The PDK used here is IHP SG13G2 with a modified .lib file: the timing, capacitance and power values were changed, while the .lef, .gds and wire RC files are unchanged. All results below are for the modified .lib, and differ from what the original PDK gives.

===== src/rtl/jtag_uart_pkg.sv =====
// jtag_uart_pkg: register map, bit positions and FSM encoding shared by the JTAG UART stand-in
package jtag_uart_pkg;
  localparam logic ADDR_DATA = 1'b0;
  localparam logic ADDR_CTRL = 1'b1;
  localparam int RVALID_BIT = 15;
  localparam int RE_BIT = 0;
  localparam int WE_BIT = 1;
  localparam int RI_BIT = 8;
  localparam int WI_BIT = 9;
  localparam int AC_BIT = 10;
  localparam int CNT_LSB = 16;
  typedef enum logic {ST_IDLE, ST_RESP} state_e;
endpackage


===== src/rtl/jtag_uart_slave_sync_fifo.sv =====
// sync_fifo: single-clock byte FIFO with occupancy count
module sync_fifo #(
  parameter int DEPTH = 64,
  parameter int AW = 6
) (
  input  logic          clk,
  input  logic          rst_n,
  input  logic          push,
  input  logic          pop,
  input  logic [7:0]    din,
  output logic [7:0]    dout,
  output logic          full,
  output logic          empty,
  output logic [AW:0]   count
);
  logic [7:0] mem_q [DEPTH];
  logic [AW-1:0] wr_ptr_q, wr_ptr_d, rd_ptr_q, rd_ptr_d;
  logic [AW:0] count_q, count_d;
  logic do_push, do_pop;
  assign full = count_q == (AW+1)'(DEPTH);
  assign empty = count_q == '0;
  assign do_push = push & ~full;
  assign do_pop = pop & ~empty;
  assign dout = mem_q[rd_ptr_q];
  assign count = count_q;
  always_comb begin
    wr_ptr_d = wr_ptr_q + AW'(do_push);
    rd_ptr_d = rd_ptr_q + AW'(do_pop);
    count_d = count_q + (AW+1)'(do_push) - (AW+1)'(do_pop);
  end
  always_ff @(posedge clk) begin
    if (!rst_n) begin
      wr_ptr_q <= '0;
      rd_ptr_q <= '0;
      count_q <= '0;
    end else begin
      wr_ptr_q <= wr_ptr_d;
      rd_ptr_q <= rd_ptr_d;
      count_q <= count_d;
    end
  end
  always_ff @(posedge clk) begin
    if (do_push) mem_q[wr_ptr_q] <= din;
  end
endmodule


===== src/rtl/jtag_uart_slave.sv =====
// jtag_uart_slave: Avalon-MM JTAG UART stand-in with host-side TX/RX byte streams
module jtag_uart_slave
  import jtag_uart_pkg::*;
#(
  parameter int FIFO_DEPTH = 64,
  parameter int FIFO_AW = 6,
  parameter bit STALL_ON_FULL = 1'b0
) (
  input  logic        clk,
  input  logic        rst_n,
  input  logic        av_chipselect,
  input  logic        av_address,
  input  logic        av_read_n,
  input  logic        av_write_n,
  input  logic [31:0] av_writedata,
  output logic [31:0] av_readdata,
  output logic        av_waitrequest,
  output logic [7:0]  tx_data,
  output logic        tx_valid,
  input  logic        tx_ready,
  input  logic [7:0]  rx_data,
  input  logic        rx_valid,
  output logic        rx_ready,
  output logic        irq
);
  logic [7:0] rx_head;
  logic [FIFO_AW:0] tx_count, rx_count;
  logic tx_full, tx_empty, rx_full, rx_empty;
  logic rd, wr, wr_data, wr_ctrl, start_rd, stall;
  logic tx_push, tx_pop, rx_push, rx_pop, ri, wi;
  logic [31:0] data_word, ctrl_word;
  state_e state_q, state_d;
  logic [31:0] rdata_q, rdata_d;
  logic pop_pend_q, pop_pend_d;
  logic re_q, re_d, we_q, we_d, ac_q, ac_d, irq_q, irq_d;
  logic unused_wdata;
  assign unused_wdata = ^{av_writedata[31:11], av_writedata[9:8]};
  assign rd = av_chipselect & ~av_read_n;
  assign wr = av_chipselect & av_read_n & ~av_write_n;
  assign wr_data = wr & (av_address == ADDR_DATA);
  assign wr_ctrl = wr & (av_address == ADDR_CTRL);
  assign start_rd = (state_q == ST_IDLE) & rd;
  assign stall = STALL_ON_FULL & wr_data & tx_full;
  assign tx_push = wr_data & ~tx_full;
  assign tx_pop = ~tx_empty & tx_ready;
  assign rx_push = rx_valid & ~rx_full;
  assign rx_pop = (state_q == ST_RESP) & pop_pend_q;
  assign ri = re_q & ~rx_empty;
  assign wi = we_q & tx_empty;
  assign av_waitrequest = start_rd | stall;
  assign av_readdata = rdata_q;
  assign tx_valid = ~tx_empty;
  assign rx_ready = ~rx_full;
  assign irq = irq_q;
  sync_fifo #(.DEPTH(FIFO_DEPTH), .AW(FIFO_AW)) u_tx (
    .clk(clk), .rst_n(rst_n), .push(tx_push), .pop(tx_pop), .din(av_writedata[7:0]),
    .dout(tx_data), .full(tx_full), .empty(tx_empty), .count(tx_count)
  );
  sync_fifo #(.DEPTH(FIFO_DEPTH), .AW(FIFO_AW)) u_rx (
    .clk(clk), .rst_n(rst_n), .push(rx_push), .pop(rx_pop), .din(rx_data),
    .dout(rx_head), .full(rx_full), .empty(rx_empty), .count(rx_count)
  );
  always_comb begin
    data_word = '0;
    data_word[7:0] = rx_empty ? 8'h00 : rx_head;
    data_word[RVALID_BIT] = ~rx_empty;
    data_word[CNT_LSB +: 16] = 16'(rx_count - {{FIFO_AW{1'b0}}, ~rx_empty});
    ctrl_word = '0;
    ctrl_word[RE_BIT] = re_q;
    ctrl_word[WE_BIT] = we_q;
    ctrl_word[RI_BIT] = ri;
    ctrl_word[WI_BIT] = wi;
    ctrl_word[AC_BIT] = ac_q;
    ctrl_word[CNT_LSB +: 16] = 16'((FIFO_AW+1)'(FIFO_DEPTH) - tx_count);
  end
  // The RX pop is decided at capture time so the popped byte is the one the master sees
  always_comb begin
    state_d = start_rd ? ST_RESP : ST_IDLE;
    rdata_d = start_rd ? ((av_address == ADDR_DATA) ? data_word : ctrl_word) : rdata_q;
    pop_pend_d = start_rd & (av_address == ADDR_DATA) & ~rx_empty;
    re_d = wr_ctrl ? av_writedata[RE_BIT] : re_q;
    we_d = wr_ctrl ? av_writedata[WE_BIT] : we_q;
    ac_d = tx_pop | (ac_q & ~(wr_ctrl & av_writedata[AC_BIT]));
    irq_d = ri | wi;
  end
  always_ff @(posedge clk) begin
    if (!rst_n) begin
      state_q <= ST_IDLE;
      rdata_q <= '0;
      pop_pend_q <= 1'b0;
      re_q <= 1'b0;
      we_q <= 1'b0;
      ac_q <= 1'b0;
      irq_q <= 1'b0;
    end else begin
      state_q <= state_d;
      rdata_q <= rdata_d;
      pop_pend_q <= pop_pend_d;
      re_q <= re_d;
      we_q <= we_d;
      ac_q <= ac_d;
      irq_q <= irq_d;
    end
  end
endmodule


===== config.mk =====
export PLATFORM = ihp-sg13g2
export DESIGN_NAME = jtag_uart_slave
export DESIGN_NICKNAME = d
export VERILOG_FILES = /design/src/rtl/jtag_uart_pkg.sv /design/src/rtl/jtag_uart_slave_sync_fifo.sv /design/src/rtl/jtag_uart_slave.sv
export SDC_FILE = /design/constraint.sdc
export NUM_CORES = 1
export LEC_CHECK = 0
export BUFFER_PORTS_ARGS = -buffer_cell sg13g2_buf_2
export CORE_ASPECT_RATIO = 2
export CORE_MARGIN = 22
export CORE_UTILIZATION = 56
export CTS_CLUSTER_SIZE = 8
export DETAILED_ROUTE_END_ITERATION = 16
export LIB_FILES = /design/modified/sg13g2_stdcell_typ_1p20V_25C.lib
export PLACE_DENSITY = 0.78
export REMOVE_ABC_BUFFERS = 1
export SLEW_MARGIN = 20
export SYNTH_ARGS = -nofsm -noshare
export SYNTH_HDL_FRONTEND = slang
export SYNTH_SLANG_ARGS = --single-unit

===== constraint.sdc =====
create_clock -name clk -period 2.98 [get_ports clk]
set_input_delay 0.149 -clock clk [delete_from_list [all_inputs] [get_ports clk]]
set_output_delay 0.149 -clock clk [all_outputs]
set_load 0.01 [all_outputs]

===== ihp-sg13g2_excerpts/config.mk =====
# Some lines of ihp-sg13g2/config.mk
# The design's config.mk overrides what is set with ?=.
export DONT_USE_CELLS += \
sg13g2_lgcp_1 \
sg13g2_sighold \
sg13g2_slgcp_1 \
sg13g2_dfrbp_2
export IO_PLACER_V ?= Metal2
export IO_PLACER_H ?= Metal3
export MIN_ROUTING_LAYER    ?= Metal2
export MAX_ROUTING_LAYER    ?= Metal5

===== ihp-sg13g2_excerpts/tech.lef =====
# Some lines of ihp-sg13g2/lef/sg13g2_tech.lef
LAYER Metal2
  TYPE ROUTING ;
  DIRECTION VERTICAL ;
  PITCH 0.48 ;
  WIDTH 0.20 ;
END Metal2
LAYER Metal3
  TYPE ROUTING ;
  DIRECTION HORIZONTAL ;
  PITCH 0.42 ;
  WIDTH 0.20 ;
END Metal3
LAYER Metal4
  TYPE ROUTING ;
  DIRECTION VERTICAL ;
  PITCH 0.48 ;
  WIDTH 0.20 ;
END Metal4
LAYER Metal5
  TYPE ROUTING ;
  DIRECTION HORIZONTAL ;
  PITCH 0.42 ;
  WIDTH 0.20 ;
END Metal5
# Some lines of ihp-sg13g2/lef/sg13g2_stdcell.lef
SITE CoreSite
  CLASS CORE ;
  SIZE 0.48 BY 3.78 ;
END CoreSite

===== ihp-sg13g2_excerpts/setRC.tcl =====
# Some lines of ihp-sg13g2/setRC.tcl
# Resistance in kohm and capacitance in pF, per um of wire. Final timing uses extracted values instead.
set_layer_rc -layer Metal2 -resistance 2.53519E-03 -capacitance 1.69121E-04
set_layer_rc -layer Metal3 -resistance 1.54329E-03 -capacitance 1.82832E-04
set_layer_rc -layer Metal4 -resistance 6.31424E-04 -capacitance 1.66454E-04
set_layer_rc -layer Metal5 -resistance 6.84051E-04 -capacitance 8.57431E-05
set_wire_rc -signal -resistance 2.07259E-03 -capacitance 1.73072E-04
set_wire_rc -clock -resistance 2.48603E-03 -capacitance 1.44812E-04

===== ihp-sg13g2_excerpts/modified/cells.lib =====
/* modified .lib: these are not the original PDK's values */
/* Excerpt of the modified library that the flow read. It holds, for a selection of cell families,
   the type with the most instances after synthesis (run 1). It also covers part of the worst setup
   path after layout (run 1). Delay tables are given for some arcs of that path, cut to the rows and
   columns near its slews and loads. The other tables are samples, cut to their first index points.
   Other cells, attributes and tables are omitted. */
/* /design/modified/sg13g2_stdcell_typ_1p20V_25C.lib (modified) */
library (sg13g2_stdcell_typ_1p20V_25C) {
  delay_model : table_lookup;
  capacitive_load_unit (1,pf);
  leakage_power_unit : "1pW";
  time_unit : "1ns";
  voltage_unit : "1V";
  input_threshold_pct_fall : 50;
  input_threshold_pct_rise : 50;
  nom_voltage : 1.2;
  output_threshold_pct_fall : 50;
  output_threshold_pct_rise : 50;
  slew_lower_threshold_pct_fall : 20;
  slew_lower_threshold_pct_rise : 20;
  slew_upper_threshold_pct_fall : 80;
  slew_upper_threshold_pct_rise : 80;
  power_lut_template (POWER_7x7ds1) {
    variable_1 : input_transition_time;
    variable_2 : total_output_net_capacitance;
  }
  lu_table_template (TIMING_DELAY_7x7ds1) {
    variable_1 : input_net_transition;
    variable_2 : total_output_net_capacitance;
  }
  power_lut_template (passive_POWER_7x1ds1) {
    variable_1 : input_transition_time;
  }
  cell (sg13g2_a21oi_1) {
    area : 9.072;
    cell_leakage_power : 40.0669;
    pin (Y) {
      direction : "output";
      function : "!((A1*A2)+B1)";
      timing () {
        related_pin : "A1";
        timing_sense : negative_unate;
        timing_type : combinational;
        cell_rise (TIMING_DELAY_7x7ds1) {
          index_1 ("0.0186, 0.0966, 0.174");
          index_2 ("0.001, 0.0234, 0.039");
          values ( \
            "0.0544158, 0.207295, 0.311734", \
            "0.0842714, 0.244948, 0.349878", \
            "0.100614, 0.276604, 0.38287" \
          );
        }
      }
    }
    pin (A1) {
      direction : "input";
      capacitance : 0.00370712;
    }
    pin (A2) {
      direction : "input";
      capacitance : 0.00375087;
    }
    pin (B1) {
      direction : "input";
      capacitance : 0.0035403;
    }
  }
  cell (sg13g2_and2_1) {
    area : 9.072;
    cell_leakage_power : 59.1723;
    pin (X) {
      direction : "output";
      function : "(A*B)";
      timing () {
        related_pin : "A";
        timing_sense : positive_unate;
        timing_type : combinational;
        cell_rise (TIMING_DELAY_7x7ds1) {
          index_1 ("0.0186, 0.0966, 0.174");
          index_2 ("0.001, 0.0234");
          values ( \
            "0.125965, 0.256656", \
            "0.187126, 0.319665", \
            "0.227261, 0.36137" \
          );
        }
      }
    }
    pin (A) {
      direction : "input";
      capacitance : 0.00284767;
    }
    pin (B) {
      direction : "input";
      capacitance : 0.00284045;
    }
  }
  cell (sg13g2_buf_1) {
    area : 7.2576;
    cell_leakage_power : 71.7061;
    pin (X) {
      direction : "output";
      function : "A";
      internal_power () {
        related_pin : "A";
        rise_power (POWER_7x7ds1) {
          index_1 ("0.0186, 0.0966, 0.174");
          index_2 ("0.001, 0.0234");
          values ( \
            "0.00497155, 0.00532825", \
            "0.00473545, 0.00502783", \
            "0.0047685, 0.00498299" \
          );
        }
      }
    }
    pin (A) {
      direction : "input";
      capacitance : 0.00239919;
    }
  }
  cell (sg13g2_buf_16) {
    area : 45.36;
    pin (X) {
      direction : "output";
      function : "A";
      timing () {
        related_pin : "A";
        timing_sense : positive_unate;
        timing_type : combinational;
        cell_rise (TIMING_DELAY_7x7ds1) {
          index_1 ("0.0186, 0.0966, 0.174");
          index_2 ("0.001, 0.3744");
          values ( \
            "0.103544, 0.240393", \
            "0.173179, 0.312236", \
            "0.218348, 0.361135" \
          );
        }
      }
    }
    pin (A) {
      direction : "input";
      capacitance : 0.0180729;
    }
  }
  cell (sg13g2_buf_2) {
    area : 9.072;
    pin (X) {
      direction : "output";
      function : "A";
      timing () {
        related_pin : "A";
        timing_sense : positive_unate;
        timing_type : combinational;
        cell_fall (TIMING_DELAY_7x7ds1) {
          index_1 ("0.0186, 0.0966");
          index_2 ("0.001, 0.0468");
          values ( \
            "0.112938, 0.226751", \
            "0.180058, 0.296276" \
          );
        }
      }
    }
    pin (A) {
      direction : "input";
      capacitance : 0.00277642;
    }
  }
  cell (sg13g2_buf_8) {
    area : 23.5872;
    pin (X) {
      direction : "output";
      function : "A";
      timing () {
        related_pin : "A";
        timing_sense : positive_unate;
        timing_type : combinational;
        cell_rise (TIMING_DELAY_7x7ds1) {
          index_1 ("0.0186, 0.0966, 0.174");
          index_2 ("0.001, 0.1872");
          values ( \
            "0.10336, 0.238115", \
            "0.173305, 0.310236", \
            "0.218811, 0.359374" \
          );
        }
      }
    }
    pin (A) {
      direction : "input";
      capacitance : 0.00907973;
    }
  }
  cell (sg13g2_dfrbpq_1) {
    area : 48.9888;
    cell_leakage_power : 173.575;
    pin (Q) {
      direction : "output";
      function : "IQ";
    }
    pin (CLK) {
      direction : "input";
      capacitance : 0.00420991;
      internal_power () {
        rise_power (passive_POWER_7x1ds1) {
          index_1 ("0.0186, 0.0966, 0.174");
          values ( \
            "0.012041, 0.0116199, 0.0116487" \
          );
        }
      }
    }
    pin (D) {
      direction : "input";
      capacitance : 0.00215782;
    }
    pin (RESET_B) {
      direction : "input";
      capacitance : 0.00773172;
    }
    ff (IQ,IQN) {
      clear : "RESET_B'";
      clocked_on : "CLK";
      next_state : "D";
    }
  }
  cell (sg13g2_dfrbpq_2) {
    area : 50.8032;
    pin (Q) {
      direction : "output";
      function : "IQ";
      timing () {
        related_pin : "CLK";
        timing_sense : non_unate;
        timing_type : rising_edge;
        cell_rise (TIMING_DELAY_7x7ds1) {
          index_1 ("0.0186, 0.0966");
          index_2 ("0.001, 0.0468, 0.078");
          values ( \
            "0.246194, 0.35169, 0.415722", \
            "0.301391, 0.406874, 0.470857" \
          );
        }
      }
    }
    pin (CLK) {
      direction : "input";
      capacitance : 0.00422417;
    }
    pin (D) {
      direction : "input";
      capacitance : 0.00216339;
    }
    pin (RESET_B) {
      direction : "input";
      capacitance : 0.00779869;
    }
    ff (IQ,IQN) {
      clear : "RESET_B'";
      clocked_on : "CLK";
      next_state : "D";
    }
  }
  cell (sg13g2_inv_1) {
    area : 5.4432;
    cell_leakage_power : 27.7214;
    pin (Y) {
      direction : "output";
      function : "!(A)";
      timing () {
        related_pin : "A";
        timing_sense : negative_unate;
        timing_type : combinational;
        cell_rise (TIMING_DELAY_7x7ds1) {
          index_1 ("0.0186, 0.0966, 0.174");
          index_2 ("0.001, 0.0234");
          values ( \
            "0.0281736, 0.116309", \
            "0.0545718, 0.174509", \
            "0.0677592, 0.220611" \
          );
        }
      }
    }
    pin (A) {
      direction : "input";
      capacitance : 0.0042725;
    }
  }
  cell (sg13g2_mux2_1) {
    area : 18.144;
    cell_leakage_power : 118.243;
    pin (X) {
      direction : "output";
      function : "(!S*A0)+(S*A1)";
      timing () {
        related_pin : "A1";
        timing_sense : positive_unate;
        timing_type : combinational;
        cell_fall (TIMING_DELAY_7x7ds1) {
          index_1 ("0.0966, 0.174");
          index_2 ("0.001, 0.0234");
          values ( \
            "0.193013, 0.306656", \
            "0.229048, 0.345879" \
          );
        }
      }
      internal_power () {
        related_pin : "S";
        rise_power (POWER_7x7ds1) {
          index_1 ("0.0186, 0.0966");
          index_2 ("0.001, 0.0234");
          values ( \
            "0.00698911, 0.00728217", \
            "0.00691878, 0.00719698" \
          );
        }
      }
    }
    pin (A0) {
      direction : "input";
      capacitance : 0.00322544;
    }
    pin (A1) {
      direction : "input";
      capacitance : 0.00334615;
    }
    pin (S) {
      direction : "input";
      capacitance : 0.00585836;
    }
  }
  cell (sg13g2_nand2_1) {
    area : 7.2576;
    cell_leakage_power : 42.2477;
    pin (Y) {
      direction : "output";
      function : "!(A*B)";
      timing () {
        related_pin : "A";
        timing_sense : negative_unate;
        timing_type : combinational;
        cell_rise (TIMING_DELAY_7x7ds1) {
          index_1 ("0.0186, 0.0966, 0.174");
          index_2 ("0.001, 0.0234, 0.039");
          values ( \
            "0.034077, 0.13029, 0.195144", \
            "0.0655584, 0.194269, 0.261437", \
            "0.081269, 0.244962, 0.320151" \
          );
        }
      }
    }
    pin (A) {
      direction : "input";
      capacitance : 0.0031168;
    }
    pin (B) {
      direction : "input";
      capacitance : 0.00321637;
    }
  }
  cell (sg13g2_nor2_1) {
    area : 7.2576;
    cell_leakage_power : 42.291;
    pin (Y) {
      direction : "output";
      function : "!(A+B)";
      timing () {
        related_pin : "A";
        timing_sense : negative_unate;
        timing_type : combinational;
        cell_rise (TIMING_DELAY_7x7ds1) {
          index_1 ("0.0186, 0.0966");
          index_2 ("0.001, 0.0234, 0.039");
          values ( \
            "0.0478206, 0.197125, 0.299473", \
            "0.0747961, 0.232606, 0.335298" \
          );
        }
      }
    }
    pin (A) {
      direction : "input";
      capacitance : 0.00337515;
    }
    pin (B) {
      direction : "input";
      capacitance : 0.00324016;
    }
  }
  cell (sg13g2_o21ai_1) {
    area : 9.072;
    cell_leakage_power : 53.1888;
    pin (Y) {
      direction : "output";
      function : "!((A1+A2)*B1)";
      timing () {
        related_pin : "A2";
        timing_sense : negative_unate;
        timing_type : combinational;
        cell_fall (TIMING_DELAY_7x7ds1) {
          index_1 ("0.3294, 0.6408, 1.263");
          index_2 ("0.001, 0.0234");
          values ( \
            "0.121907, 0.329682", \
            "0.142972, 0.424482", \
            "0.161168, 0.556837" \
          );
        }
      }
    }
    pin (A1) {
      direction : "input";
      capacitance : 0.00498989;
    }
    pin (A2) {
      direction : "input";
      capacitance : 0.00494409;
    }
    pin (B1) {
      direction : "input";
      capacitance : 0.00475025;
    }
  }
  cell (sg13g2_or3_1) {
    area : 12.7008;
    cell_leakage_power : 52.4269;
    pin (X) {
      direction : "output";
      function : "(A+B+C)";
      timing () {
        related_pin : "A";
        timing_sense : positive_unate;
        timing_type : combinational;
        cell_rise (TIMING_DELAY_7x7ds1) {
          index_1 ("0.0186, 0.0966, 0.174");
          index_2 ("0.001, 0.0234, 0.039");
          values ( \
            "0.0981257, 0.200939, 0.267379", \
            "0.160272, 0.263685, 0.330063", \
            "0.202523, 0.307596, 0.373917" \
          );
        }
      }
    }
    pin (A) {
      direction : "input";
      capacitance : 0.00376163;
    }
    pin (B) {
      direction : "input";
      capacitance : 0.00366506;
    }
    pin (C) {
      direction : "input";
      capacitance : 0.00348447;
    }
  }
  cell (sg13g2_tiehi) {
    area : 7.2576;
    cell_leakage_power : 27.2911;
    pin (L_HI) {
      direction : "output";
      function : "1";
    }
  }
  cell (sg13g2_xnor2_1) {
    area : 14.5152;
    cell_leakage_power : 126.599;
    pin (Y) {
      direction : "output";
      function : "!(A^B)";
      timing () {
        related_pin : "A";
        timing_sense : non_unate;
        timing_type : combinational;
        cell_rise (TIMING_DELAY_7x7ds1) {
          index_1 ("0.0186, 0.0966, 0.174");
          index_2 ("0.001, 0.0234, 0.039");
          values ( \
            "0.0799623, 0.27403, 0.40623", \
            "0.120449, 0.321317, 0.454052", \
            "0.145599, 0.362159, 0.496041" \
          );
        }
      }
    }
    pin (A) {
      direction : "input";
      capacitance : 0.00747698;
    }
    pin (B) {
      direction : "input";
      capacitance : 0.00676745;
    }
  }
}

The following results are with the modified .lib, not the original.
# ---- Use of the excerpt's cells after synthesis (run 1)
# cell_type count area_um2
set synth_cells_by_type {}
lappend synth_cells_by_type {dfrbpq_1 1088 53299.8}
lappend synth_cells_by_type {mux2_1 1065 19323.4}
lappend synth_cells_by_type {buf_1 174 1262.8}
lappend synth_cells_by_type {nor2_1 141 1023.3}
lappend synth_cells_by_type {nand2_1 107 776.6}
lappend synth_cells_by_type {buf_8 96 2264.4}
lappend synth_cells_by_type {buf_2 86 780.2}
lappend synth_cells_by_type {o21ai_1 63 571.5}
lappend synth_cells_by_type {a21oi_1 44 399.2}
lappend synth_cells_by_type {xnor2_1 22 319.3}
lappend synth_cells_by_type {inv_1 22 119.8}
lappend synth_cells_by_type {and2_1 17 154.2}
lappend synth_cells_by_type {buf_16 7 317.5}
lappend synth_cells_by_type {or3_1 5 63.5}
lappend synth_cells_by_type {tiehi 1 7.3}
lappend synth_cells_by_type {{other types (28)} 643 14928.2}
lappend synth_cells_by_type {total 3581 95610.9}

# ---- Worst setup path after layout (run 1), arc by arc
# Loads are pin plus wire capacitance. Wire resistance can move a delay away from a plain table lookup.
dict set report layout_path_start {
  kind {register -> output}
  launch_clk_at_ns 0.8884
}
# cell_type pins edge_in_out wire_delay_in_ns in_slew_ns fanout load_cap_pF cell_delay_ns out_arrival_ns
set layout_path_arcs {}
lappend layout_path_arcs {dfrbpq_2 {CLK to Q} {rise to rise} 0.0000 0.0551 3 0.0358 0.3518 1.2402}
lappend layout_path_arcs {buf_8 {A to X} {rise to rise} 0.0006 0.1221 3 0.0437 0.2198 1.4606}
lappend layout_path_arcs {buf_16 {A to X} {rise to rise} 0.0007 0.0703 5 0.0766 0.1764 1.6377}
lappend layout_path_arcs {mux4_1 {S0 to X} {rise to fall} 0.0033 0.0627 1 0.0060 0.3529 1.9939}
lappend layout_path_arcs {mux2_1 {A0 to X} {fall to fall} 0.0001 0.0692 1 0.0091 0.2174 2.2114}
lappend layout_path_arcs {o21ai_1 {A2 to Y} {fall to rise} 0.0002 0.0775 1 0.0589 0.6559 2.8674}
lappend layout_path_arcs {o21ai_1 {A2 to Y} {rise to fall} 0.0047 0.8242 1 0.0038 0.1882 3.0604}
lappend layout_path_arcs {mux2_1 {A1 to X} {fall to fall} 0.0000 0.1678 1 0.0114 0.2800 3.3404}
lappend layout_path_arcs {buf_2 {A to X} {fall to fall} 0.0002 0.0920 1 0.0133 0.2073 3.5479}
dict set report layout_capture {
  arrival_time_ns 3.5482
  t_required_ns 2.8310
  setup_slack_ns -0.7172
}

The following results are with the modified .lib, not the original.
==> impl_metrics.py, run 1 <==
metrics = {
    "status": {
        "outcome": "finished, violations left",
        "violations": "max-fanout violations, negative setup slack",
    },
    "worst_setup_path": {
        "cpPeakStageDelay_ps": 660,
        "r2r_slack_ps": 120,
        "cp_top_family": "compound AO/OA/AOI/OAI gates",
        "crit_path_top_delay_cell": "o21ai_1",
        "cp_num_buf_inv": 3,
        "cp_data_arrival_time_ps": 3550,
        "endpoint_kind": "primary output",
        "cp_cell_sequence": "buf_8, buf_16, mux4_1, mux2_1, o21ai_1, o21ai_1, mux2_1, buf_2",
        "required_ps": 2830,
        "crit_path_start_kind": "flop",
        "worstSetupPathType": "reg2out",
        "cp_max_fo": 5,
    },
    "timing": {
        "grt_setup_unrepaired": "true",
        "layout_min_cycle_time_ps": 3700,
        "clock_skew_ps": 42.7,
        "setup_tns_ps": -5040,
        "drv_fanout": 1,
        "max_freq_ghz": 0.270,
        "setup_viol": 8,
        "whs_ps": 151,
        "hold_viol": 0,
        "min_period_over_period_pct": 124,
        "slew_headroom_pct": 63.0,
        "layout_setup_ws_ps": -717,
        "worstMarginPinSlew_ps": 927,
        "finalMaxSlewViolations": 0,
    },
    "finish": {
        "final_common_cell": "tiehi",
        "fin_area_mm2": 0.114,
        "layout_common_cells": "tiehi (1088), dfrbpq_1 (1083), mux2_1 (1064)",
        "diodes": 0,
        "fin_nets": 5071,
        "drive_gt1_share_pct": 11.6,
        "syn_to_final_growth_pct": 19.5,
        "multi_input_area_mm2": 0.0366,
        "regArea_mm2": 0.0533,
        "utilization_pct": 67.2,
        "fillers": 7038,
    },
    "cts": {
        "clockRootBuffer": "buf_16",
        "clk-insertion-delay-late_ps": 910,
        "cts-htree-levels": 5,
        "cts_made_buffers": 185,
        "clkTransAtPathRegs_ps": 60,
        "cts_tree": "done",
        "cts.sinks": 1088,
        "clockBufferDepth": 4,
    },
    "die": {
        "ioPinCount": 92,
        "die_height_um": 628,
        "start_util_pct": 56.3,
        "die_x_um": 336,
        "nWellTaps": 0,
        "fp.dieArea_mm2": 0.211,
        "rows": 154,
        "core_area_mm2": 0.170,
    },
    "drt": {
        "drt-total-wl_mm": 194,
        "vias_per_cell": 6.59,
        "firstDrtPassIters": 5,
        "wl_per_cell_um": 38.6,
        "drt_iter0_drc": 2245,
        "drc": 0,
        "vias": 33100,
        "drtAntennaViolNets": 0,
    },
    "global_route": {
        "grtUsagemetal3_pct": 14.1,
        "grt-ovfl-total": 0,
        "busiest_layer": "Metal2",
        "grt_usage_pct": 11.8,
        "grtUsagemetal2_pct": 33.9,
        "use_metal4_pct": 1.26,
        "grt_pass1_wl_mm": 278,
        "grt_max_degree": 17,
        "grt_pass1_vias": 33500,
        "antenna_found_initial": 0,
    },
    "synthesis": {
        "synth.distinct_cells": 43,
        "avgSynthCellArea_um2": 26.7,
        "synth.yosys.seq_area_share_pct": 55.7,
        "syn_inst": 3581,
        "yosys_warnings": 1,
        "synth-seq-cells": 1088,
        "synth_area_mm2": 0.0956,
        "ys.flop_type": "dfrbpq_1",
    },
    "power": {
        "peakVddDrop_uv": 5400,
        "p_seq_share_pct": 57.8,
        "power.share.switching_pct": 18.4,
        "leakagePower_nw": 2080,
        "clkPwrFrac_pct": 36.0,
        "total_power_w": 0.0380,
        "switchingPower_w": 0.00698,
        "combPwrFrac_pct": 6.1,
        "p_int_w": 0.0310,
        "powerDensity_mw_per_mm2": 333,
    },
    "placement": {
        "place_area_mm2": 0.104,
        "gp_congestion": 0.494,
        "hpwl_mm": 149,
        "io_buffers": 64,
    },
    "min_path": {
        "hold_class": "in2reg",
    },
    "run": {
        "maxCapViolations": 0,
    },
}
==> final cells by class <==
| class | instances | area share (%) |
|---|---|---|
| flip-flops and latches | 1088 | 46.7 |
| multi-input cells | 2023 | 32.0 |
| clock buffers | 193 | 7.67 |
| tie cells | 1092 | 6.94 |
| repair buffers | 608 | 6.57 |
| inverters | 25 | 0.130 |
==> power groups by stage <==
stage,Combinational [W],Sequential (W),Clock [W]
4_1_cts,0.00227,0.0220,0.0137
3_5_place_dp,0.00221,0.0223,0
2_1_floorplan,0.00193,0.0225,0
3_3_place_gp,0.00219,0.0223,0
6_report,0.00233,0.0220,0.0137
5_1_grt,0.00249,0.0220,0.0142
==> path summary, 6_finish.rpt <==
check                   startpoint                 to  cells past startpoint
setup reg to reg     u_rx.count[1]  u_rx.mem_q[61][6]                      8
hold reg to reg    av_readdata[15]    av_readdata[15]                      1
hold / removal           av_read_n            state_q                      5
setup / recovery  u_tx.rd_ptr_q[2]         tx_data[1]                      8
==> metrics by stage <==
stage / instances / setup slack, ps
3_5_place_dp: 4786 / -1300
2_1_floorplan: 4228 / -5740
4_1_cts: 5016 / -836
3_3_place_gp: 4784 / -1190
5_1_grt: 5029 / -971
6_report: 5029 / -717
==> cell usage after synthesis, types with 3 or more instances <==
library cell | instances | area, µm²
dfrbpq_1 | 1088 | 53300
mux2_1 | 1065 | 19300
mux4_1 | 282 | 10700
buf_1 | 174 | 1260
nor2_1 | 141 | 1020
nand2_1 | 107 | 777
buf_8 | 96 | 2260
buf_2 | 86 | 780
buf_4 | 80 | 1160
o21ai_1 | 63 | 572
a21oi_1 | 44 | 399
nand2b_1 | 39 | 354
nor3_1 | 37 | 336
nand3_1 | 29 | 263
nor2b_1 | 27 | 245
nor2_2 | 25 | 272
inv_1 | 22 | 120
xnor2_1 | 22 | 319
a22oi_1 | 19 | 206
and2_1 | 17 | 154
nand4_1 | 16 | 174
a221oi_1 | 15 | 218
nor4_1 | 15 | 163
xor2_1 | 10 | 145
and3_1 | 9 | 114
a21o_1 | 8 | 102
nand3b_1 | 8 | 102
buf_16 | 7 | 318
nor3_2 | 6 | 98.0
or3_1 | 5 | 63.5
or4_2 | 3 | 49.0
==> worst register-to-register path, stage delays in order, from the launching register on <==
cell	delay [ps]
dfrbpq_1	290
or4_2	220
nor4_2	130
inv_4	60
nand2_2	110
buf_1	230
nor3_2	650
nand2_2	650
mux2_1	350
==> logic make-up after synthesis <==
kind of cell           share of synthesized area, %
other                                        0.0152
buffers and inverters                          6.20
multiplexers                                   31.4
flip-flops                                     55.7
AND/OR/NAND/NOR                                4.51
XOR/XNOR                                      0.486
AO/OA/AOI/OAI                                  1.60
==> registers in the layout, indices dropped and copies added (netlist names), 6 cells and up <==
register	count
u_rx.count	7
av_readdata	20
u_tx.mem_q	512
u_rx.mem_q	512
u_tx.wr_ptr_q	6
u_rx.wr_ptr_q	6
u_tx.count	7
u_tx.rd_ptr_q	6
u_rx.rd_ptr_q	6
==> layer usage <==
metal   part of all wire (%)  wire (µm)
Metal2                    60     116000
Metal3                    34      65100
Metal4                   6.7      13000
Metal5                 0.019         36
==> timing repair <==
action / in CTS / in global routing
endpoints found under the hold margin: 122 / 0
hold buffers: 23 / 0
setup endpoints to repair: 302 / 196
gates resized for setup: 77 / 32
setup buffers: 14 / 13
pin swaps: 5 / 15
(Power assumes the default switching activity.)
==> run 2: changes to the inputs <==
--- a/config.mk
+++ b/config.mk
@@ -17,4 +17,5 @@
 export SLEW_MARGIN = 20
 export SYNTH_ARGS = -nofsm -noshare
 export SYNTH_HDL_FRONTEND = slang
+export SYNTH_HIERARCHICAL = 1
 export SYNTH_SLANG_ARGS = --single-unit
The following results are with the modified .lib, not the original.
==> run 2 against run 1 <==
- the run still ends with max-fanout violations, negative setup slack unresolved
- sequential power is essentially flat
- sequential cell count is the same
- non-clock buffer count grew 135
- global-route usage grew 0.58 points
- total power shrank 3.5%
- cell area grew 3.2%
- routed wire length grew 6.7%
- hold slack lost 30 ps
- clock skew grew 4.3 ps
- die area grew 1.3%
- sequential share of layout area shrank 1.5 points
- first-iteration DRC count grew 13%
- critical endpoint is now tx_data[7]
- largest cell class unchanged
- highest routed layer unchanged
==> impl_metrics.py, run 2 <==
metrics = {
    "synthesis": {
        "ys.flop_type": "dfrbpq_1",
        "synth.distinct_cells": 44,
        "syn_inst": 3705,
        "synth_area_mm2": 0.0970,
        "synth-seq-cells": 1088,
        "synth_most_common_cell": "dfrbpq_1",
        "synth_area_leaders": "dfrbpq_1 (55%), mux2_1 (20%), mux4_1 (10%)",
        "yosys_warnings": 5,
        "synth_commonest_cells": "dfrbpq_1 (1088), mux2_1 (1079), mux4_1 (256)",
        "synth_top_area_cell": "dfrbpq_1",
        "avgSynthCellArea_um2": 26.2,
        "synth_top_cell_area_share_pct": 54.9,
        "synth.yosys.seq_area_share_pct": 54.9,
    },
    "worst_setup_path": {
        "rr_endpoint": "u_rx/mem_q[35][4]",
        "r2r_slack_ps": -170,
        "cp_max_fo": 8,
        "crit_path_start_kind": "flop",
        "cp_data_arrival_time_ps": 3510,
        "timing.rr.start": "u_rx/count[0]",
        "worstSetupPathType": "reg2out",
        "rr_worst_depth": 12,
        "required_ps": 2830,
        "endpoint_kind": "primary output",
    },
    "status": {
        "outcome": "finished, violations left",
        "violations": "max-fanout violations, negative setup slack",
    },
    "timing": {
        "finalMaxSlewViolations": 0,
        "hold_viol": 0,
        "setup_viol": 105,
        "grt_setup_unrepaired": "true",
        "layout_setup_ws_ps": -675,
        "slew_headroom_pct": 67.8,
        "drv_fanout": 2,
        "min_period_over_period_pct": 123,
        "max_freq_ghz": 0.274,
        "setup_tns_ps": -11480,
        "layout_min_cycle_time_ps": 3660,
        "clock_skew_ps": 47.1,
        "worstMarginPinSlew_ps": 809,
    },
    "min_path": {
        "hold_class": "in2reg",
        "min_from": "av_read_n",
        "hold-path-endpoint": "av_readdata[0]",
        "min_path_cells": 7,
    },
    "die": {
        "rows": 155,
        "fp.dieArea_mm2": 0.214,
        "die_x_um": 338,
        "ioPinCount": 92,
        "nWellTaps": 0,
        "start_util_pct": 56.3,
        "die_height_um": 633,
        "core_area_mm2": 0.172,
    },
    "cts": {
        "cts_made_buffers": 185,
        "clkTransAtPathRegs_ps": 50,
        "clk-insertion-delay-late_ps": 920,
        "cts_tree": "done",
        "cts-htree-levels": 5,
        "clockRootBuffer": "buf_16",
        "clockBufferDepth": 4,
        "cts.sinks": 1088,
    },
    "finish": {
        "layout_common_cells": "tiehi (1088), dfrbpq_1 (1080), mux2_1 (1073)",
        "regArea_mm2": 0.0533,
        "final_common_cell": "tiehi",
        "utilization_pct": 68.4,
        "drive_gt1_share_pct": 13.3,
        "fin_nets": 5330,
        "multi_input_area_mm2": 0.0372,
        "syn_to_final_growth_pct": 21.5,
        "fillers": 7038,
    },
    "placement": {
        "gp_congestion": 0.543,
        "io_buffers": 64,
        "hpwl_mm": 159,
    },
    "power": {
        "powerDensity_mw_per_mm2": 311,
        "leakagePower_nw": 2110,
        "peakVddDrop_uv": 8750,
    },
    "run": {
        "maxCapViolations": 0,
    },
    "global_route": {
        "grt_max_degree": 17,
        "grt_pass1_wl_mm": 293,
        "grt_pass1_vias": 34500,
        "grt-ovfl-total": 0,
        "grt_usage_pct": 12.4,
        "antenna_found_initial": 2,
    },
    "drt": {
        "firstDrtPassIters": 5,
        "wl_per_cell_um": 39.2,
        "drtAntennaViolNets": 0,
        "drt_iter0_drc": 2529,
        "drc": 0,
        "vias_per_cell": 6.53,
        "vias": 34500,
        "drt-total-wl_mm": 207,
    },
}
## run 2: changes by cell type in the layout (fill, tap and decap cells not counted), sizes merged, moves of 24 or more
cell,delta
nand3,+32
nor2b,+24
a22oi,+27
nor2,-41
buf,+137
mux4,-26
nand2,+51
## run 2: final cells by class
type	instances	area share (%)
Clock buffer	193	7.43
Antenna cell	1	0.00462
Timing Repair Buffer	743	8.91
Inverter	34	0.200
Tie cell	1092	6.72
Sequential cell	1088	45.2
Multi-Input combinational cell	2138	31.5
## run 2: report_power, final
| part | internal (W) | switching, W | total (W) |
|---|---|---|---|
| clock network | 0.00817 | 0.00548 | 0.0137 |
| logic | 0.000371 | 0.000793 | 0.00116 |
| registers | 0.0217 | 0.000106 | 0.0218 |
| total | 0.0303 | 0.00638 | 0.0367 |
## run 2: worst max-delay path, stage by stage, from the launching register on
cell	delay (ps)
dfrbpq_2	400
buf_16	270
buf_16	210
buf_8	180
mux4_1	440
a22oi_1	320
a221oi_1	220
or3_1	340
buf_2	230
## run 2: per-layer routing
layer	track usage (%)	part of all wire, %	vias up	wire (µm)
Metal1	-	-	16600	-
Metal2	35.5	59	16500	122000
Metal3	14.4	32	1350	67100
Metal4	1.96	8.6	16	17700
Metal5	0	0.025	-	52
## run 2: repair_timing
| action | in CTS | in global routing |
|---|---|---|
| pin swaps | 19 | 39 |
| hold buffers | 20 | 1 |
| setup endpoints to repair | 358 | 481 |
| gates cloned | 0 | 0 |
| resized for setup | 58 | 111 |
| endpoints found under the hold margin | 135 | 2 |
| setup buffers | 20 | 29 |
## run 2: logic make-up (layout without fill, tap and decap cells)
group                  Yosys count  after routing  synth area share [%]
buffers and inverters          475            970                  6.90
multiplexers                  1335           1335                  30.2
XOR/XNOR                        26             26                 0.389
other                            4           1093                0.0299
AO/OA/AOI/OAI                  179            179                  1.89
AND/OR/NAND/NOR                598            598                  5.62
flip-flops                    1088           1088                  54.9
## run 2: how the worst max path moves through the flow
stage / from / end / cells past startpoint / slack (ps)
CTS: u_tx/rd_ptr_q[2] / tx_data[5] / 9 / -800
detailed placement: u_rx/count[0] / u_rx/mem_q[32][0] / 9 / -710
floorplan: u_tx/rd_ptr_q[2] / u_tx/rd_ptr_q[5] / 3 / -5730
finish: u_tx/rd_ptr_q[2] / tx_data[7] / 8 / -680
global route: u_tx/rd_ptr_q[2] / tx_data[2] / 9 / -910
global placement: u_rx/count[0] / u_rx/mem_q[16][0] / 9 / -680
## run 2: metrics by stage
step           hold slack [ps]  area, µm²  worst slack [ps]  std cells  power [W]
3_3_place_gp               434     107000              -683       5028     0.0233
6_report                   121     118000              -675       5289     0.0367
3_5_place_dp               445     107000              -710       5029     0.0233
2_1_floorplan              231      98400             -5730       4352     0.0227
4_1_cts                   12.4     117000              -800       5262     0.0366
5_1_grt                   88.3     118000              -911       5288     0.0373
==> run 3: changes to the inputs <==
--- a/config.mk
+++ b/config.mk
@@ -8,11 +8,11 @@
 export BUFFER_PORTS_ARGS = -buffer_cell sg13g2_buf_2
 export CORE_ASPECT_RATIO = 2
 export CORE_MARGIN = 22
-export CORE_UTILIZATION = 56
+export CORE_UTILIZATION = 67
 export CTS_CLUSTER_SIZE = 8
 export DETAILED_ROUTE_END_ITERATION = 16
 export LIB_FILES = /design/modified/sg13g2_stdcell_typ_1p20V_25C.lib
-export PLACE_DENSITY = 0.78
+export PLACE_DENSITY = 0.87
 export REMOVE_ABC_BUFFERS = 1
 export SLEW_MARGIN = 20
 export SYNTH_ARGS = -nofsm -noshare
==> constraint.sdc (replaced) <==
create_clock -name clk -period 4.5 [get_ports clk]
set_input_delay 0.225 -clock clk [delete_from_list [all_inputs] [get_ports clk]]
set_output_delay 0.225 -clock clk [all_outputs]
set_load 0.01 [all_outputs]
The following results are with the modified .lib, not the original.
==> run 3 against run 2 <==
- the flow finishes with violations (max-fanout violations)
- combinational power is 37% lower
- non-clock buffer count is 249 lower
- critical path depth did not move
- sequential power is 33% lower
- hold slack got worse by 51 ps
- die area down 15%
- clock skew shrank 15 ps
==> impl_metrics.py, run 3 (same netlist as run 2, synthesis figures left out) <==
metrics = {
    "status": {
        "outcome": "finished, violations left",
        "violations": "max-fanout violations",
    },
    "global_route": {
        "antenna_found_initial": 2,
        "grt_max_degree": 17,
        "grt-ovfl-total": 0,
        "grt_usage_pct": 13.7,
        "grt_pass1_vias": 34100,
        "grt_pass1_wl_mm": 281,
    },
    "finish": {
        "drive_gt1_share_pct": 8.10,
        "utilization_pct": 77.3,
        "final_common_cell": "tiehi",
        "layout_common_cells": "tiehi (1088), dfrbpq_1 (1087), mux2_1 (1079)",
        "syn_to_final_growth_pct": 15.0,
        "fin_nets": 5081,
        "instances_no_fill": 5040,
    },
    "placement": {
        "hpwl_mm": 147,
        "gp_congestion": 0.513,
        "pre_cts_slack_ps": 336,
        "io_buffers": 64,
        "dp_cells": 4826,
    },
    "worst_setup_path": {
        "cp_num_buf_inv": 1,
        "crit_path_top_delay_cell": "nand2_1",
        "cpPeakStageDelay_ps": 1240,
        "endpoint_kind": "flop",
        "cp_data_arrival_time_ps": 5080,
        "cp_max_fo": 8,
        "crit_path_start_kind": "flop",
        "worstSetupPathType": "reg2reg",
        "required_ps": 5180,
        "cp_cell_sequence": "nor3_2, nand3_1, inv_8, nor3_1, nand2_1, nor4_2, nand2_1, mux2_1",
        "cp_top_family": "simple AND/OR/NAND/NOR gates",
        "worst_path_most_repeated_cell": "nand2_1",
    },
    "timing": {
        "slew_headroom_pct": 55.2,
        "grt_setup_unrepaired": "true",
        "finalMaxSlewViolations": 0,
        "min_period_over_period_pct": 97.7,
        "max_freq_ghz": 0.227,
        "hold_viol": 0,
        "worstMarginPinSlew_ps": 1120,
        "drv_fanout": 2,
        "setup_viol": 0,
        "layout_min_cycle_time_ps": 4400,
        "setup_tns_ps": 0,
        "clock_skew_ps": 32.5,
        "layout_setup_ws_ps": 104,
    },
    "cts": {
        "clk-insertion-delay-late_ps": 890,
        "clockBufferDepth": 4,
        "cts.sinks": 1088,
        "cts_tree": "done",
        "cts-htree-levels": 5,
        "cts_made_buffers": 185,
        "clockRootBuffer": "buf_16",
        "clkTransAtPathRegs_ps": 50,
        "cts_setup_buffers": 0,
    },
    "die": {
        "die_height_um": 582,
        "nWellTaps": 0,
        "fp.dieArea_mm2": 0.182,
        "start_util_pct": 67.2,
        "core_area_mm2": 0.144,
        "die_x_um": 313,
        "ioPinCount": 92,
        "rows": 142,
    },
    "drt": {
        "drtAntennaViolNets": 0,
        "drt-total-wl_mm": 195,
        "vias_per_cell": 6.76,
        "wl_per_cell_um": 38.6,
        "drc": 0,
        "vias": 34100,
        "wl_metal3_mm": 64.4,
        "metal4WireLength_mm": 20.3,
        "drt_iter0_drc": 2932,
        "firstDrtPassIters": 5,
        "wl_metal2_mm": 110,
    },
    "power": {
        "powerDensity_mw_per_mm2": 217,
        "peakVddDrop_uv": 4390,
        "switchingPower_w": 0.00417,
        "p_int_w": 0.0200,
        "power.share.switching_pct": 17.2,
        "p_seq_share_pct": 59.8,
        "clkPwrFrac_pct": 37.2,
        "leakagePower_nw": 1380,
        "combPwrFrac_pct": 3.0,
    },
    "run": {
        "maxCapViolations": 0,
    },
    "min_path": {
        "hold_class": "in2reg",
    },
}
-- run 3: layout make-up --
class | instances | area (µm²)
antenna | 1 | 5.44
clock buffer | 193 | 8750
inverter | 34 | 221
timing repair buffer | 494 | 4350
fill | 4931 | 32700
tie | 1092 | 7930
multi-input combinational | 2138 | 37000
sequential | 1088 | 53300
-- run 3: per-stage QoR --
stage | total power [W] | instance area [µm²] | hold WS (ps)
after CTS | 0.0242 | 112000 | 31.8
after floorplan | 0.0151 | 98400 | 307
after global placement | 0.0154 | 102000 | 433
after detailed placement | 0.0154 | 102000 | 441
after global routing | 0.0246 | 112000 | 37.8
final | 0.0242 | 112000 | 69.8
-- run 3: routing by layer --
layer | track usage (%) | part of all wire, %
Metal5 | 0 | 0.048
Metal4 | 3.16 | 10
Metal3 | 15.9 | 33
Metal2 | 38.5 | 56
-- run 3: path summary, 6_finish.rpt --
kind                            slack, ps          start  cells after the start           endpoint
worst max-delay path                  100  u_tx/count[5]                      8  u_tx/mem_q[41][0]
worst min-delay path                   70     rx_data[3]                      2  u_rx/mem_q[18][3]
worst max register to register        100  u_tx/count[5]                      8  u_tx/mem_q[41][0]
worst min register to register        460           ac_q                      2               ac_q
-- run 3: power by group through the flow --
stage	sequential [W]	combinational (W)	clock [W]
final	0.0145	0.000727	0.00900
after global routing	0.0145	0.000794	0.00933
after CTS	0.0145	0.000702	0.00900
after detailed placement	0.0147	0.000683	0
after global placement	0.0147	0.000675	0
after floorplan	0.0147	0.000390	0
-- run 3: repair_timing --
item / in CTS / in global routing
pin swaps: 0 / 1
endpoints found under the setup margin: 8 / 8
endpoints found under the hold margin: 56 / 0
resized for setup: 14 / 5
hold buffers: 20 / 0
